`config.mk`:
```
export PLATFORM = ihp-sg13g2
export DESIGN_NAME = bus_master_if
export DESIGN_NICKNAME = d
export VERILOG_FILES = /design/src/rtl/bus_master_if.sv
export SDC_FILE = /design/constraint.sdc
export NUM_CORES = 1
export LEC_CHECK = 0
export ABC_AREA = 1
export CAP_MARGIN = 10
export CORE_UTILIZATION = 60
export DETAILED_ROUTE_END_ITERATION = 6
export DONT_BUFFER_PORTS = 1
export GPL_TIMING_DRIVEN = 0
export PLACE_DENSITY = 0.8
export SKIP_LAST_GASP = 1
export SYNTH_ARGS = -nofsm -noshare
export SYNTH_HDL_FRONTEND = slang
export SYNTH_SLANG_ARGS = --single-unit
```
`constraint.sdc`:
```
create_clock -name clk -period 1.1 [get_ports clk]
set_input_delay 0.11 -clock clk [delete_from_list [all_inputs] [get_ports clk]]
set_output_delay 0.11 -clock clk [all_outputs]
set_load 0.005 [all_outputs]
```
`src/rtl/bus_master_if.sv`:
```
// Peripheral bus initiator: turns one client request at a time into a cs_/as_ bus cycle.
// It waits for rdy_ (or times out) and holds the response until the client takes it.
module bus_master_if #(
  parameter int ADDR_W  = 30,
  parameter int DATA_W  = 32,
  parameter int TIMEOUT = 255,
  parameter int TO_W    = 8
) (
  input  logic              clk,
  input  logic              reset,
  input  logic              req_valid,
  output logic              req_ready,
  input  logic              req_rw,
  input  logic [ADDR_W-1:0] req_addr,
  input  logic [DATA_W-1:0] req_wr_data,
  output logic              resp_valid,
  input  logic              resp_ready,
  output logic [DATA_W-1:0] resp_rd_data,
  output logic              resp_err,
  output logic              busy,
  output logic              cs_,
  output logic              as_,
  output logic              rw,
  output logic [ADDR_W-1:0] addr,
  output logic [DATA_W-1:0] wr_data,
  input  logic [DATA_W-1:0] rd_data,
  input  logic              rdy_
);

  typedef enum logic [1:0] {IDLE, BUS, RESP} state_t;

  // Counter holds (BUS cycles elapsed - 1), so the last allowed cycle sees TIMEOUT-1.
  localparam logic [TO_W-1:0] TO_LAST = TO_W'(TIMEOUT - 1);

  state_t          state;
  logic [TO_W-1:0] count;
  logic            ack;
  logic            timeout_hit;

  // rdy_ in the first BUS cycle may be left over from a previous cycle, so it is ignored.
  assign ack         = !rdy_ && (count != '0);
  assign timeout_hit = (count == TO_LAST);
  assign req_ready   = (state == IDLE);
  assign busy        = (state != IDLE);

  always_ff @(posedge clk or negedge reset) begin
    if (!reset) begin
      state        <= IDLE;
      count        <= '0;
      cs_          <= 1'b1;
      as_          <= 1'b1;
      rw           <= 1'b1;
      addr         <= '0;
      wr_data      <= '0;
      resp_valid   <= 1'b0;
      resp_rd_data <= '0;
      resp_err     <= 1'b0;
    end else begin
      case (state)
        IDLE: begin
          if (req_valid) begin
            rw      <= req_rw;
            addr    <= req_addr;
            wr_data <= req_rw ? '0 : req_wr_data;
            cs_     <= 1'b0;
            as_     <= 1'b0;
            count   <= '0;
            state   <= BUS;
          end
        end
        BUS: begin
          count <= (count == '1) ? count : count + 1'b1;
          if (ack) begin
            resp_rd_data <= rw ? rd_data : '0;
            resp_err     <= 1'b0;
            cs_          <= 1'b1;
            as_          <= 1'b1;
            state        <= RESP;
          end else if (timeout_hit) begin
            resp_rd_data <= '0;
            resp_err     <= 1'b1;
            cs_          <= 1'b1;
            as_          <= 1'b1;
            state        <= RESP;
          end
        end
        RESP: begin
          // First RESP cycle raises resp_valid; the handshake completes only once it is visible.
          if (!resp_valid) begin
            resp_valid <= 1'b1;
          end else if (resp_ready) begin
            resp_valid <= 1'b0;
            state      <= IDLE;
          end
        end
        default: state <= IDLE;
      endcase
    end
  end

endmodule

```
==> qor.txt <==
Critical path arrival -> 1.31 ns
Yosys warns -> 1
Largest net degree at the start of global routing -> 109
Share of post-route cells with drive strength above 1 -> 24.67%
DR vias/cell -> 6.702
Final worst-path cycle share -> 102.2%
Hold Buf Count CTS -> 96
Synthesis-to-layout area growth -> 34.55%
N_taps -> 0
Vias -> 4048
Synth Cell Area -> 8528 sq um
Grt ovf -> 0
CP startpoint -> state[1]
Clock Latency Late Sink -> 0.34 ns
Total wire length -> 22.83 mm
CTS tree -> built
Max Clk Rate -> 0.8895 GHz
R2R setup slack -> -0.02 ns
NumNets Final -> 702
Netlist cell types -> 21
Post-DP HPWL -> 13.32 mm
Leak -> 281.2 nW
Hold_ws -> -0.1236 ns
Vias in the first global route -> 3882
Max-cap check violation count -> 0
Sum of negative setup slack -> -0.1326 ns
DR iter-0 viols -> 396
Routed Antenna Nets -> 0
Initial antenna violation count -> 0
Setup Skew -> 0.005525 ns
Die area -> 23780 sq um
Power per cell area -> 1327 nW/um^2
Fin crit period -> 1.124 ns
Commonest cells after routing, fill and taps aside -> dfrbpq_1 (99), dlygate4sd3_1 (96), nand2_2 (64), nand2_1 (52), inv_1 (50)
Routability-driven placement congestion ratio -> 0.5861
Cells after synthesis -> 439
FF-to-FF Start -> state[1]
Drt pass-1 iters -> 4
Slowest Stage Delay on Critical Path -> 0.19 ns
Effective utilization at floorplan -> 61.38%
CTS buffer count -> 17
TritonCTS Sinks -> 108
First-pass GRT wire length -> 31.06 mm
Worst Tran Pin Value -> 0.1895 ns
Commonest non-fill, non-tap cell in the layout -> dfrbpq_1
Clock Root Buffer -> buf_4
Core box area -> 13890 sq um
Slew HR -> 92.44%
Fin. Hold Viols -> 108
Pre-CTS setup slack -> -0.2403 ns
Total track usage -> 11.82%
R2R Path End -> wr_data[7]
DR DRC count -> 0
Antenna cells -> 0
Die width -> 154.2 um
Critical Path Fanout Max -> 8
Unrepaired setup endpoints after global routing -> true
Clk slew on worst S/H paths -> 0.04 ns
Rows -> 31
Ports -> 201
Slack of the critical path -> -0.02419 ns
VDD IR max -> 0.01765 V
Final setup fails -> 10
Die height -> 154.2 um
Placed cell area -> 8687 sq um
Register bit count reported by yosys -> 108
Design Area, Final -> 11470 sq um
Pins Over Slew Limit -> 0
Clock Path Buffers -> 2
Type of the tightest min-delay check -> in -> async
Register area share after synthesis -> 62.04%
Critical path capture point type -> flop
Status -> complete, but fails checks
Final core utilization -> 82.59%
CP cell instances -> nor2_2, inv_2, nor2b_2, buf_8, nand2b_1, buf_8, buf_16, buf_16, o21ai_1
Syn_area_per_cell -> 19.43 sq um
Critical Path Slowest Stage Cell -> dfrbpq_2
H-tree level count -> 4
Failing checks -> hold timing, fanout limit, setup timing
Reg2reg path depth -> 9
Pins over their fanout limit -> 1
Syn_nets -> 539
Worst setup SP type -> flop
Worst EP required -> 1.29 ns
WS Path Type -> reg -> reg
WL/cell -> 37.80 um
# port buffers -> 0
[routing by layer]
layer   vias to the layer above  wire length (um)  track usage (%)  share of wire (%)
Metal5                        -                 0                0                  0
Metal4                        0              1556           0.6542                6.8
Metal3                      207              8738            16.11                 38
Metal2                     1986             12540            32.58                 55
Metal1                     1855                 -                -                  -
[flip-flops by register name, summed over array words and instances (netlist names)]
register and count:
addr 30, as_ 1, count 8, resp_err 1, resp_rd_data 32, resp_valid 1
rw 1, state 2, wr_data 32
[cells by family (layout without fill, tap and decap cells)]
family / after synthesis / count (layout) / share of synthesized area [%]
AND/OR/NAND/NOR: 178 / 178 / 19.64
flip-flops: 108 / 108 / 62.04
buffers and inverters: 75 / 240 / 6.723
AO/OA/AOI/OAI: 48 / 48 / 5.213
multiplexers: 30 / 30 / 6.383
[area by class of cell]
class / count / area, sq um
Timing Repair Buffer: 144 / 2359
Inverter: 49 / 272.2
Sequential cell: 108 / 5307
Buffer: 26 / 430.0
Fill cell: 410 / 2419
Multi-Input combinational cell: 256 / 2693
Clock inverter: 4 / 21.77
Clock buffer: 17 / 391.9
[stage by stage]
stage / total power [mW] / instances
finish: 15.23 / 604
detailed placement: 11.88 / 461
global route: 15.90 / 604
global placement: 11.57 / 439
CTS: 14.32 / 590
floorplan: 10.77 / 439
[worst max-delay path: cells and delay by family (launching register included)]
kind / cells / cell delay (ns)
AO/OA/AOI/OAI: 1 / 0.12
buffers and inverters: 5 / 0.41
AND/OR/NAND/NOR: 3 / 0.25
flip-flops: 1 / 0.19
[worst max path at each step]
stage | endpoint | depth (start not counted)
after floorplan | as_ | 8
after global placement | wr_data[24] | 8
after detailed placement | resp_rd_data[17] | 8
after CTS | wr_data[24] | 9
after global routing | resp_rd_data[12] | 9
final | wr_data[7] | 9
[power breakdown]
group          internal (mW)  switching [mW]
combinational           2.17            1.92
sequential              7.93            1.14
clock                   1.11           0.960
total                   11.2            4.02
[what timing repair did]
item,CTS,global route
endpoints found under the hold margin,204,87
setup endpoints to repair,79,94
gates resized for setup,42,48
setup buffers,12,14
pin swaps,7,16
[cells in the mapped netlist]
cell type,n,area (sq um)
nor2b_1,3,27.22
nor2_2,3,32.66
buf_1,9,65.32
nand3b_1,1,12.70
inv_1,48,261.3
a21oi_1,1,9.072
mux2_1,30,544.3
inv_2,1,7.258
a21oi_2,1,14.52
o21ai_1,45,408.2
nand2b_1,1,9.072
nor2_1,11,79.83
buf_8,4,94.35
nand2_2,61,664.1
nand2_1,55,399.2
nand3_1,10,90.72
a21o_1,1,12.70
buf_2,8,72.58
dfrbpq_1,108,5291
buf_4,5,72.58
nand4_1,33,359.3
No activity file was read; power rests on OpenSTA's default activity.
